==> src/rtl/line_pkg.sv <==
// Shared definitions for the line-code sequencer slice.
//   CODE_W                 width of the line code driven to the 7-segment decoder
//   *_DFLT                 default timing/range constants at 50 MHz
//   state_t                sequencer FSM state encoding (2'd3 is illegal)
//   code_up / code_dn      modulo (CODE_MAX+1) step arithmetic
package line_pkg;

  localparam int unsigned CODE_W               = 3;
  localparam int unsigned DEBOUNCE_CYCLES_DFLT = 50000;
  localparam int unsigned AUTO_PERIOD_DFLT     = 25000000;
  localparam int unsigned CODE_MAX_DFLT        = 7;

  typedef enum logic [1:0] {
    MANUAL = 2'd0,
    AUTO   = 2'd1,
    PAUSE  = 2'd2
  } state_t;

  function automatic logic [CODE_W-1:0] code_up(input logic [CODE_W-1:0] code,
                                                input logic [CODE_W-1:0] max);
    return (code == max) ? '0 : code + 1'b1;
  endfunction

  function automatic logic [CODE_W-1:0] code_dn(input logic [CODE_W-1:0] code,
                                                input logic [CODE_W-1:0] max);
    return (code == '0) ? max : code - 1'b1;
  endfunction

endpackage

==> src/rtl/btn_debounce.sv <==
// Push-button conditioner: 2-flop synchronizer, stability counter and
// registered rising-edge press pulse.
//   CLK    system clock, rising edge
//   RST_N  asynchronous active-low reset
//   RAW    raw, bouncy, asynchronous button level (active-high)
//   LEVEL  accepted (debounced) button level
//   PRESS  one-cycle pulse, the cycle after LEVEL goes 0->1
module btn_debounce
  import line_pkg::*;
#(
  parameter int unsigned DEBOUNCE_CYCLES = DEBOUNCE_CYCLES_DFLT
) (
  input  logic CLK,
  input  logic RST_N,
  input  logic RAW,
  output logic LEVEL,
  output logic PRESS
);

  localparam int unsigned          CW       = $clog2(DEBOUNCE_CYCLES + 1);
  localparam logic [CW-1:0]        CNT_LAST = CW'(DEBOUNCE_CYCLES - 1);

  logic          sync1;
  logic          sync2;
  logic          level_q;
  logic [CW-1:0] cnt;

  always_ff @(posedge CLK or negedge RST_N) begin
    if (!RST_N) begin
      sync1   <= 1'b0;
      sync2   <= 1'b0;
      level_q <= 1'b0;
      LEVEL   <= 1'b0;
      PRESS   <= 1'b0;
      cnt     <= '0;
    end else begin
      sync1   <= RAW;
      sync2   <= sync1;
      level_q <= LEVEL;
      // A level is accepted only after DEBOUNCE_CYCLES consecutive
      // differing samples; any agreeing sample restarts the count.
      if (sync2 != LEVEL) begin
        if (cnt == CNT_LAST) begin
          LEVEL <= sync2;
          cnt   <= '0;
        end else begin
          cnt <= cnt + 1'b1;
        end
      end else begin
        cnt <= '0;
      end
      PRESS <= LEVEL & ~level_q;
    end
  end

endmodule

==> src/rtl/line_code_sequencer.sv <==
// Generates the 3-bit line code (A/B/C) for the 7-segment line decoder,
// stepped by debounced up/down buttons or by a prescaled auto tick.
//   CLK, RST_N      clock (rising edge) / asynchronous active-low reset
//   BTN_UP, BTN_DN  raw bouncy push-buttons, active-high
//   MODE_AUTO       raw slide switch, 1 = auto stepping
//   A, B, C         registered code, A = MSB
//   STEP            one-cycle pulse in the cycle the code changed
//   WRAP            one-cycle pulse when the code wrapped CODE_MAX<->0
module line_code_sequencer
  import line_pkg::*;
#(
  parameter int unsigned DEBOUNCE_CYCLES = DEBOUNCE_CYCLES_DFLT,
  parameter int unsigned AUTO_PERIOD     = AUTO_PERIOD_DFLT,
  parameter int unsigned CODE_MAX        = CODE_MAX_DFLT
) (
  input  logic CLK,
  input  logic RST_N,
  input  logic BTN_UP,
  input  logic BTN_DN,
  input  logic MODE_AUTO,
  output logic A,
  output logic B,
  output logic C,
  output logic STEP,
  output logic WRAP
);

  localparam int unsigned       PW        = $clog2(AUTO_PERIOD);
  localparam logic [PW-1:0]     PRE_LAST  = PW'(AUTO_PERIOD - 1);
  localparam logic [CODE_W-1:0] CODE_LAST = CODE_W'(CODE_MAX);

  logic              up_p;
  logic              dn_p;
  logic              unused_up_level;
  logic              unused_dn_level;
  logic              mode_s1;
  logic              auto_req;
  state_t            state;
  state_t            state_next;
  logic [PW-1:0]     presc;
  logic              tick;
  logic              do_up;
  logic              do_dn;
  logic              presc_clr;
  logic              presc_inc;
  logic [CODE_W-1:0] code;

  btn_debounce #(.DEBOUNCE_CYCLES(DEBOUNCE_CYCLES)) u_up (
    .CLK   (CLK),
    .RST_N (RST_N),
    .RAW   (BTN_UP),
    .LEVEL (unused_up_level),
    .PRESS (up_p)
  );

  btn_debounce #(.DEBOUNCE_CYCLES(DEBOUNCE_CYCLES)) u_dn (
    .CLK   (CLK),
    .RST_N (RST_N),
    .RAW   (BTN_DN),
    .LEVEL (unused_dn_level),
    .PRESS (dn_p)
  );

  // Mode switch is synchronized only; its bounce just toggles modes briefly.
  always_ff @(posedge CLK or negedge RST_N) begin
    if (!RST_N) begin
      mode_s1  <= 1'b0;
      auto_req <= 1'b0;
    end else begin
      mode_s1  <= MODE_AUTO;
      auto_req <= mode_s1;
    end
  end

  assign tick = (presc == PRE_LAST);

  always_ff @(posedge CLK or negedge RST_N) begin
    if (!RST_N) state <= MANUAL;
    else        state <= state_next;
  end

  always_comb begin
    state_next = state;
    case (state)
      MANUAL:  if (auto_req) state_next = AUTO;
      AUTO:    if (!auto_req) state_next = MANUAL;
               else if (dn_p) state_next = PAUSE;
      PAUSE:   if (!auto_req) state_next = MANUAL;
               else if (dn_p) state_next = AUTO;
      default: state_next = MANUAL;
    endcase
  end

  // Dropping auto_req wins over every event in AUTO/PAUSE, so the
  // per-state actions are gated by auto_req there.
  always_comb begin
    do_up     = 1'b0;
    do_dn     = 1'b0;
    presc_clr = 1'b0;
    presc_inc = 1'b0;
    case (state)
      MANUAL: begin
        presc_clr = 1'b1;
        do_up     = up_p & ~dn_p;
        do_dn     = dn_p & ~up_p;
      end
      AUTO: begin
        if (auto_req) begin
          if (tick) begin
            do_up     = 1'b1;
            presc_clr = 1'b1;
          end else if (!dn_p) begin
            presc_inc = 1'b1;
          end
        end
      end
      PAUSE: begin
        if (auto_req) do_up = up_p;
      end
      default: ;
    endcase
  end

  always_ff @(posedge CLK or negedge RST_N) begin
    if (!RST_N)         presc <= '0;
    else if (presc_clr) presc <= '0;
    else if (presc_inc) presc <= presc + 1'b1;
  end

  always_ff @(posedge CLK or negedge RST_N) begin
    if (!RST_N) begin
      code <= '0;
      STEP <= 1'b0;
      WRAP <= 1'b0;
    end else begin
      STEP <= 1'b0;
      WRAP <= 1'b0;
      if (do_up) begin
        code <= code_up(code, CODE_LAST);
        STEP <= 1'b1;
        WRAP <= (code == CODE_LAST);
      end else if (do_dn) begin
        code <= code_dn(code, CODE_LAST);
        STEP <= 1'b1;
        WRAP <= (code == '0);
      end
    end
  end

  assign {A, B, C} = code;

endmodule
==> config.mk <==
export PLATFORM = ihp-sg13g2
export DESIGN_NAME = line_code_sequencer
export DESIGN_NICKNAME = d
export VERILOG_FILES = /design/src/rtl/line_pkg.sv /design/src/rtl/btn_debounce.sv /design/src/rtl/line_code_sequencer.sv
export SDC_FILE = /design/constraint.sdc
export NUM_CORES = 1
export LEC_CHECK = 0
export ABC_AREA = 1
export BUFFER_PORTS_ARGS = -buffer_cell sg13g2_buf_2
export CAP_MARGIN = 20
export CORE_MARGIN = 24
export CORE_UTILIZATION = 50
export CTS_CLUSTER_SIZE = 4
export DETAILED_ROUTE_END_ITERATION = 8
export PLACE_DENSITY_LB_ADDON = 0.08
export SLEW_MARGIN = 15
export SYNTH_ARGS = -nofsm -noshare
export SYNTH_HDL_FRONTEND = slang
export SYNTH_SLANG_ARGS = --single-unit
==> constraint.sdc <==
create_clock -name CLK -period 1.3 [get_ports CLK]
set_input_delay 0.26 -clock CLK [delete_from_list [all_inputs] [get_ports CLK]]
set_output_delay 0.26 -clock CLK [all_outputs]
set_load 0.005 [all_outputs]
==> results.json, run 1 <==
{
  "antenna_found_initial": 0,
  "synthTopCellsByArea": "dfrbpq_1 60%, nor2_1 7.6%, nor3_1 7.3%, inv_1 4.9%, nand2_1 3.8%",
  "hold_ws_ns": 0.193,
  "rows": 28,
  "die_area_sq_mm": 0.0255,
  "fp.dieH_um": 160,
  "wl_per_cell_um": 19.6,
  "dr.pass1.iters": 4,
  "setup_viol": 1,
  "finalSetupTns_ns": -0.0368,
  "drtIter0Drc": 126,
  "final_cell_mix": "69 x buf_1, 67 x dfrbpq_1, 54 x inv_1",
  "syn_inst": 376,
  "synth_simple_gate_area_share_pct": 30.2,
  "synthXorXnorAreaFrac_pct": 1.16,
  "grtUsageTotal_pct": 5.13,
  "wl_metal4_um": 205,
  "avgSynthCellArea_sq_um": 16.6,
  "viasPerCell": 5.70,
  "dr_wl_metal3_um": 3820,
  "synth.mux.area_fraction_pct": 0.582,
  "grt_max_degree": 17,
  "cts_max_level": 4,
  "cp_common_cell": "buf_1",
  "overflow": 0,
  "finalHoldViolations": 0,
  "netlist_area_sq_mm": 0.00624,
  "period_share_pct": 103,
  "fin_nets": 491,
  "synth_seq_cells": 76,
  "leakage_nw": 303,
  "status": "finished with violations",
  "start_util_pct": 52.9,
  "skew_ns": 0.00318,
  "clkSinkCount": 76,
  "synth-compound-area-share_pct": 3.08,
  "cp_max_fo": 3,
  "cts_root_buffer": "buf_4",
  "vias": 2784,
  "wl_um": 9550,
  "cp-end-kind": "register",
  "maxCapViolations": 0,
  "layout-drive-gt1-share_pct": 21.9,
  "netlist.area_leader.share_pct": 59.7,
  "worst_ep_required_time_ns": 1.51,
  "gp_congestion": 0.465,
  "numPortBuffers": 9,
  "yosys.area.top_type": "dfrbpq_1",
  "final_common_cell": "buf_1",
  "grt_pass1_vias": 2740,
  "worstPathCellList": "buf_1, buf_1, buf_1, buf_1, buf_1, buf_1, buf_1, buf_1, buf_1, buf_1, buf_1, buf_1, buf_1, buf_1, buf_1, nor2_1",
  "ant_nets": 0,
  "hp-class": "reg2reg",
  "path_clk_slew_ns": 0.03,
  "tap_cells": 0,
  "diodes": 0,
  "failed_checks": "max-fanout violations, negative setup slack",
  "setup_ws_ns": -0.0368,
  "synth_comb_area_leader": "simple AND/OR/NAND/NOR gates",
  "synth_nets": 381,
  "clk_latency_ns": 0.33,
  "core_area_sq_mm": 0.0118,
  "fill_cells": 591,
  "cts_tree": "built",
  "worstMarginPinSlew_ns": 0.240,
  "final_max_slew_viol_count": 0,
  "power_w": 0.00485,
  "yosysSeqAreaShare_pct": 59.7,
  "io_pins": 10,
  "cp_slowest_cell": "dfrbpq_2",
  "path_class": "reg2reg",
  "crit_arrival_ns": 1.54,
  "ir_worst_vdd_uv": 8420,
  "highest_layer": "Metal4",
  "grt_setup_unrepaired": "yes",
  "dp.final_hpwl_um": 6610,
  "timing.fmax_mhz": 748,
  "slew_headroom_pct": 90.4,
  "slowest_delay_ns": 0.20,
  "drv_fanout": 1,
  "start_kind": "register",
  "drc": 0,
  "power_density_mw_per_mm2": 641,
  "grt_pass1_wl_um": 15400,
  "cts_inserted_buffers": 17,
  "synthDistinctLibCells": 27,
  "syn2layout_area_growth_pct": 21.4,
  "fin_crit_ns": 1.34,
  "yosysWarnings": 1,
  "die_w_um": 160,
  "metal2_length_um": 5530,
  "cts_max_path_buffers": 2
}
[power by group]
part / internal [W] / switching (W) / total [W]
sequential: 0.00319 / 0.00000951 / 0.00319
clock: 0.000935 / 0.000591 / 0.00153
combinational: 0.0000493 / 0.0000813 / 0.000131
[final timing paths]
path                          endpoint  cells after the start        start  slack (ns)
max reg2reg                u_up.cnt[0]                     16  u_up.cnt[0]       -0.04
min                           auto_req                      0      mode_s1        0.19
min reg2reg                   auto_req                      0      mode_s1        0.19
max                        u_up.cnt[0]                     16  u_up.cnt[0]       -0.04
max in group asynchronous    presc[14]                      3        RST_N        0.74
min in group asynchronous   u_dn.sync1                      2        RST_N        0.25
[through the flow]
stage / util [%] / setup WS, ns / cells / area, sq um
2_1_floorplan: - / 0.0255 / 376 / 6240
3_3_place_gp: 56.2 / 0.0121 / 426 / 6620
3_5_place_dp: 56.2 / -0.0182 / 426 / 6620
4_1_cts: 60.1 / 0.00368 / 451 / 7080
5_1_grt: 64.3 / -0.113 / 488 / 7570
6_report: 64.3 / -0.0368 / 488 / 7570
[flip-flops by register name, indices dropped and copies added, names as in the netlist, 2 cells and up]
name / cells
presc: 25
u_dn.cnt: 16
u_up.cnt: 16
code: 3
state: 2
[area by class of cell]
| class | count | area, sq um | share of cell area [%] |
|---|---|---|---|
| clock buffers | 17 | 392 | 5.17 |
| clock inverters | 4 | 21.8 | 0.287 |
| inverters | 57 | 323 | 4.26 |
| multi-input cells | 241 | 2360 | 31.1 |
| flip-flops and latches | 76 | 3740 | 49.4 |
| repair buffers | 93 | 740 | 9.77 |
[metal layers]
layer	up-vias	track usage [%]
Metal5	-	0
Metal4	0	0
Metal3	39	7.64
Metal2	1235	13.5
Metal1	1510	-
[Yosys cell counts, drive strengths merged]
library cell,count
and2,1
nor3,56
xnor2,1
dfrbpq,76
mux2,2
nand2,39
nor4,5
a21oi,12
and3,2
nor2b,11
nand3b,4
nand3,18
xor2,4
a221oi,2
nand2b,2
nor2,70
nand4,6
inv,57
buf,2
o21ai,6
[what timing repair did]
item | 4_1_cts | 5_1_grt
resized for setup | 5 | 51
hold buffers | 0 | 3
setup buffers | 4 | 36
endpoints found under the setup margin | 7 | 38
gates cloned | 0 | 0
hold endpoints to repair | 0 | 3
pin swaps | 2 | 15
[kinds of logic (layout without fill, tap and decap cells)]
kind of cell | after synthesis | in the layout
xor+xnor | 5 | 5
buf+inv | 59 | 171
flops | 76 | 76
compound gates | 20 | 20
mux | 2 | 2
simple gates | 214 | 214
[worst max-delay path, delay by kind of cell, from the launching register on]
| kind | cells | cell delay (ns) |
|---|---|---|
| buffers and inverters | 15 | 0.95 |
| flip-flops | 1 | 0.20 |
| AND/OR/NAND/NOR | 1 | 0.05 |
(Power assumes the default switching activity.)
==> run 2, diff against run 1 <==
- CELL_PAD_IN_SITES_DETAIL_PLACEMENT: unset -> 0
- CELL_PAD_IN_SITES_GLOBAL_PLACEMENT: unset -> 1
- CORE_UTILIZATION: 50 -> 49
- clock period: 1.3 -> 1.25 ns (I/O delays scaled with it)
==> run 2 against run 1 <==
  * Design area is 1.9% higher
  * Core utilization is 1.9 points lower
  * The run still ends with max-fanout violations, negative setup slack unresolved
  * Sequential power is 4% higher
  * Highest routed layer unchanged
  * Clock power is 4% higher
  * Largest cell class unchanged
  * Clock skew is 0.0011 ns higher
  * Sequential share of layout area is 0.93 points lower
  * Register-to-register slack worse by 0.03 ns
  * First-iteration DRC count is 2.4% lower
  * Routed wire length is 0.22% higher
  * Global-route usage is 0.078 points lower
  * Fmax is 1.5% higher
==> results.json, run 2 (synthesis gave the netlist of run 1 again) <==
{
  "overflow": 0,
  "drv_fanout": 1,
  "cp-end-kind": "register",
  "cts_max_path_buffers": 2,
  "cts_tree": "built",
  "leakage_nw": 325,
  "dr_wl_metal3_um": 3870,
  "worst_ep_required_time_ns": 1.47,
  "hp-class": "in2async",
  "cts_inserted_buffers": 17,
  "cts_root_buffer": "buf_4",
  "crit_arrival_ns": 1.53,
  "grt_pass1_wl_um": 15200,
  "diodes": 0,
  "path_clk_slew_ns": 0.03,
  "hold_ws_ns": 0.166,
  "cts_max_level": 4,
  "wl_um": 9570,
  "tap_cells": 0,
  "status": "finished with violations",
  "finish.utilization_pct": 62.4,
  "rows": 29,
  "antenna_found_initial": 0,
  "drtIter0Drc": 123,
  "skew_ns": 0.00433,
  "setup_ws_ns": -0.0670,
  "fill_cells": 658,
  "viasPerCell": 5.60,
  "path_class": "reg2reg",
  "fp.dieH_um": 161,
  "core_area_sq_mm": 0.0124,
  "wl_metal4_um": 316,
  "grt_max_degree": 17,
  "grtUsageTotal_pct": 5.05,
  "ant_nets": 0,
  "final_common_cell": "buf_1",
  "timing.fmax_mhz": 759,
  "numPortBuffers": 9,
  "die_area_sq_mm": 0.0259,
  "final_cell_mix": "77 x buf_1, 68 x dfrbpq_1, 56 x nor2_1",
  "syn2layout_area_growth_pct": 23.6,
  "grt_pass1_vias": 2690,
  "drc": 0,
  "dr.pass1.iters": 4,
  "largest_reg_flops": 25,
  "slew_headroom_pct": 90.7,
  "vias": 2805,
  "gp_congestion": 0.453,
  "metal2_length_um": 5380,
  "clk_latency_ns": 0.33,
  "reg_top3": "presc (25), u_dn.cnt (16), u_up.cnt (16)",
  "wl_per_cell_um": 19.1,
  "fin_nets": 504,
  "start_util_pct": 50.5,
  "start_kind": "register",
  "final_max_slew_viol_count": 0,
  "grt_setup_unrepaired": "yes",
  "ir_worst_vdd_uv": 11600,
  "top_register": "presc",
  "clkSinkCount": 76,
  "die_w_um": 161,
  "dp.final_hpwl_um": 6520,
  "layout-drive-gt1-share_pct": 22.0,
  "finalHoldViolations": 0,
  "setup_viol": 17,
  "failed_checks": "max-fanout violations, negative setup slack",
  "power_density_mw_per_mm2": 654,
  "io_pins": 10,
  "period_share_pct": 105,
  "maxCapViolations": 0,
  "cp_max_fo": 4,
  "worstMarginPinSlew_ns": 0.232,
  "fin_crit_ns": 1.32
}
[run 2: path summary, 6_finish.rpt]
path	from	end	slack, ns	cells after the start
setup / recovery	presc[17]	presc[21]	-0.07	9
hold / removal	RST_N	u_up.sync1	0.17	1
setup reg to reg	presc[17]	presc[21]	-0.07	9
hold reg to reg	mode_s1	auto_req	0.19	0
max in group asynchronous	RST_N	presc[7]	0.72	3
min in group CLK	mode_s1	auto_req	0.19	0
[run 2: where the power goes]
part           switching, W  internal (W)  total (W)
clock              0.000621      0.000972    0.00159
combinational     0.0000819     0.0000495   0.000131
sequential       0.00000792       0.00331    0.00332
total              0.000711       0.00433    0.00505
[run 2: final cells by class]
cell class	count	area, sq um	area share [%]
Sequential cell	76	3740	48.4
Multi-Input combinational cell	241	2370	30.7
Timing Repair Buffer	106	869	11.3
Clock buffer	17	392	5.08
Inverter	57	328	4.26
Clock inverter	4	21.8	0.282
[run 2: stage by stage]
step	setup TNS, ns	total power, W	cell area, sq um	setup slack, ns	instances
detailed placement	-0.563	0.00346	6750	-0.0559	442
floorplan	-0.0245	0.00339	6240	-0.0245	376
finish	-0.528	0.00505	7710	-0.0670	501
global placement	-0.214	0.00346	6750	-0.0305	442
CTS	-0.0389	0.00507	7330	-0.0221	477
global route	-3.57	0.00522	7710	-0.197	501
[run 2: worst max-delay path, stage by stage, from the launching register on]
cell,delay (ns)
dfrbpq_2,0.19
inv_2,0.03
nand4_1,0.15
nor4_2,0.20
nand3_1,0.13
buf_2,0.12
nand2_1,0.12
buf_2,0.14
nor2_1,0.05
nor2b_1,0.07
[run 2: layer usage]
metal	GRT usage, %	share of wire [%]
Metal2	13.0	56
Metal3	7.79	40
Metal4	0	3.3
Metal5	0	0
[run 2: repair_timing]
| item | 4_1_cts | 5_1_grt |
|---|---|---|
| endpoints found under the hold margin | 3 | 0 |
| gates resized for setup | 5 | 54 |
| pin swaps | 3 | 28 |
| setup buffers | 11 | 26 |
| endpoints found under the setup margin | 26 | 37 |
| hold buffers | 3 | 0 |
==> run 3, diff against run 2 <==
- RECOVER_POWER: unset -> 50
==> run 3 against run 2 <==
  * Clock power hardly changed
  * Clock skew about the same
  * Critical path type unchanged
  * First-iteration DRC count up 7.3%
  * Fmax is essentially flat
  * Worst setup slack is essentially flat
  * Non-clock buffer count stayed put
  * Critical path depth unchanged
  * Critical endpoint unchanged
  * Global-route usage is the same
  * Core utilization down 0.12 points
  * Register-to-register slack hardly changed
  * The flow still finishes with violations (max-fanout violations, negative setup slack)
==> results.json, run 3 (synthesis gave the netlist of run 1 again) <==
{
  "power_w": 0.00504,
  "drtIter0Drc": 132,
  "cts_tree": "built",
  "layout-drive-gt1-share_pct": 21.0,
  "dp.cells": 442,
  "reg_top3": "presc (25), u_dn.cnt (16), u_up.cnt (16)",
  "die_area_sq_mm": 0.0259,
  "fin_crit_ns": 1.32,
  "core_area_sq_mm": 0.0124,
  "worstPathCellList": "inv_2, nand4_1, nor4_2, nand3_1, buf_2, nand2_1, buf_2, nor2_1, nor2b_1",
  "start_util_pct": 50.5,
  "tap_cells": 0,
  "failed_checks": "max-fanout violations, negative setup slack",
  "top_register": "presc",
  "cp_common_cell": "buf_2",
  "placed_area_sq_mm": 0.00675,
  "hold_ws_ns": 0.193,
  "worstRegToRegCells": 9,
  "diodes": 0,
  "viasPerCell": 5.60,
  "setup_ws_ns": -0.0670,
  "overflow": 0,
  "final_cells": 501,
  "cts_max_path_buffers": 2,
  "gp_congestion": 0.453,
  "final_common_cell": "buf_1",
  "io_pins": 10,
  "cp.buffers_inverters": 3,
  "cts_max_level": 4,
  "path_clk_slew_ns": 0.03,
  "slowest_delay_ns": 0.20,
  "path_class": "reg2reg",
  "p_seq_share_pct": 65.8,
  "power_density_mw_per_mm2": 655,
  "grt_max_degree": 17,
  "timing.fmax_mhz": 759,
  "reg2reg_slack_ns": -0.07,
  "grt_pass1_wl_um": 15200,
  "ant_nets": 0,
  "cp_num_cells": 9,
  "grt_pass1_vias": 2690,
  "die_w_um": 161,
  "syn2layout_area_growth_pct": 23.4,
  "wl_um": 9560,
  "drc": 0,
  "slew_headroom_pct": 90.7,
  "crit_path_start": "presc[17]",
  "drv_fanout": 1,
  "cts_root_buffer": "buf_4",
  "crit_arrival_ns": 1.53,
  "dp.final_hpwl_um": 6520,
  "wl_per_cell_um": 19.1,
  "numPortBuffers": 9,
  "cp_slowest_cell": "nor4_2",
  "clkSinkCount": 76,
  "worstMarginPinSlew_ns": 0.232,
  "cp_top_family": "simple AND/OR/NAND/NOR gates",
  "setup_viol": 17,
  "grtUsageTotal_pct": 5.05,
  "power_frac_comb_pct": 2.6,
  "largest_reg_flops": 25,
  "status": "finished with violations",
  "cp-end-kind": "register",
  "clockPowerShare_pct": 31.6,
  "hp-class": "reg2reg",
  "cp_max_fo": 4,
  "grt_setup_unrepaired": "yes",
  "vias": 2805,
  "leakage_nw": 326,
  "final_max_slew_viol_count": 0,
  "period_share_pct": 105,
  "r2r-end": "presc[21]",
  "skew_ns": 0.00383,
  "cp-endpoint": "presc[21]",
  "start_kind": "register",
  "p_int_w": 0.00433,
  "ir_worst_vdd_uv": 11600,
  "worst_ep_required_time_ns": 1.47,
  "timing.rr.start": "presc[17]",
  "p_switching_w": 0.000711,
  "switching_share_pct": 14.1,
  "finalHoldViolations": 0,
  "fin_nets": 504,
  "design_area_sq_mm": 0.00770,
  "antenna_found_initial": 0,
  "maxCapViolations": 0,
  "final_cell_mix": "82 x buf_1, 68 x dfrbpq_1, 56 x nor2_1",
  "dr.pass1.iters": 4,
  "cts_inserted_buffers": 17,
  "rows": 29,
  "clk_latency_ns": 0.33,
  "fp.dieH_um": 161
}
-- run 3: cell types whose count changed in the layout (fill, tap and decap cells not counted) --
cell,change
buf_2,-4
buf_4,-1
buf_1,+5
-- run 3: how the worst min path moves through the flow --
stage	cells after the start	to	from
2_1_floorplan	0	auto_req	mode_s1
3_3_place_gp	0	u_dn.sync2	u_dn.sync1
3_5_place_dp	0	u_dn.sync2	u_dn.sync1
4_1_cts	1	u_up.sync1	RST_N
5_1_grt	0	auto_req	mode_s1
6_report	0	auto_req	mode_s1
-- run 3: layout make-up --
type	instances	area, sq um
fillers	658	4660
flip-flops and latches	76	3740
multi-input cells	241	2370
repair buffers	106	855
clock buffers	17	392
inverters	57	328
clock inverters	4	21.8
-- run 3: routing by layer --
metal	global-route usage, %	share of wire [%]	up-vias	wire [um]
Metal2	13.0	56	1210	5390
Metal1	-	-	1535	-
Metal3	7.79	40	60	3850
Metal4	0	3.3	0	316
Metal5	0	0	-	0
-- run 3: timing repair --
item | in CTS | in global routing
pin swaps | 3 | 28
hold buffers | 3 | 0
endpoints found under the setup margin | 26 | 37
setup buffers | 11 | 26
hold endpoints to repair | 3 | 0
resized for setup | 5 | 54
-- run 3: power groups by stage --
stage / clock [W] / sequential (W) / combinational [W]
after global placement: 0 / 0.00335 / 0.000109
after global routing: 0.00175 / 0.00332 / 0.000146
after CTS: 0.00164 / 0.00332 / 0.000118
after detailed placement: 0 / 0.00335 / 0.000111
final: 0.00159 / 0.00332 / 0.000129
after floorplan: 0 / 0.00335 / 0.0000392
-- run 3: metrics by stage --
stage | utilization, % | TNS [ns] | setup slack (ns)
3_3_place_gp | 54.6 | -0.214 | -0.0305
4_1_cts | 59.3 | -0.0389 | -0.0221
2_1_floorplan | - | -0.0245 | -0.0245
3_5_place_dp | 54.6 | -0.563 | -0.0559
5_1_grt | 62.3 | -3.57 | -0.197
6_report | 62.3 | -0.531 | -0.0670
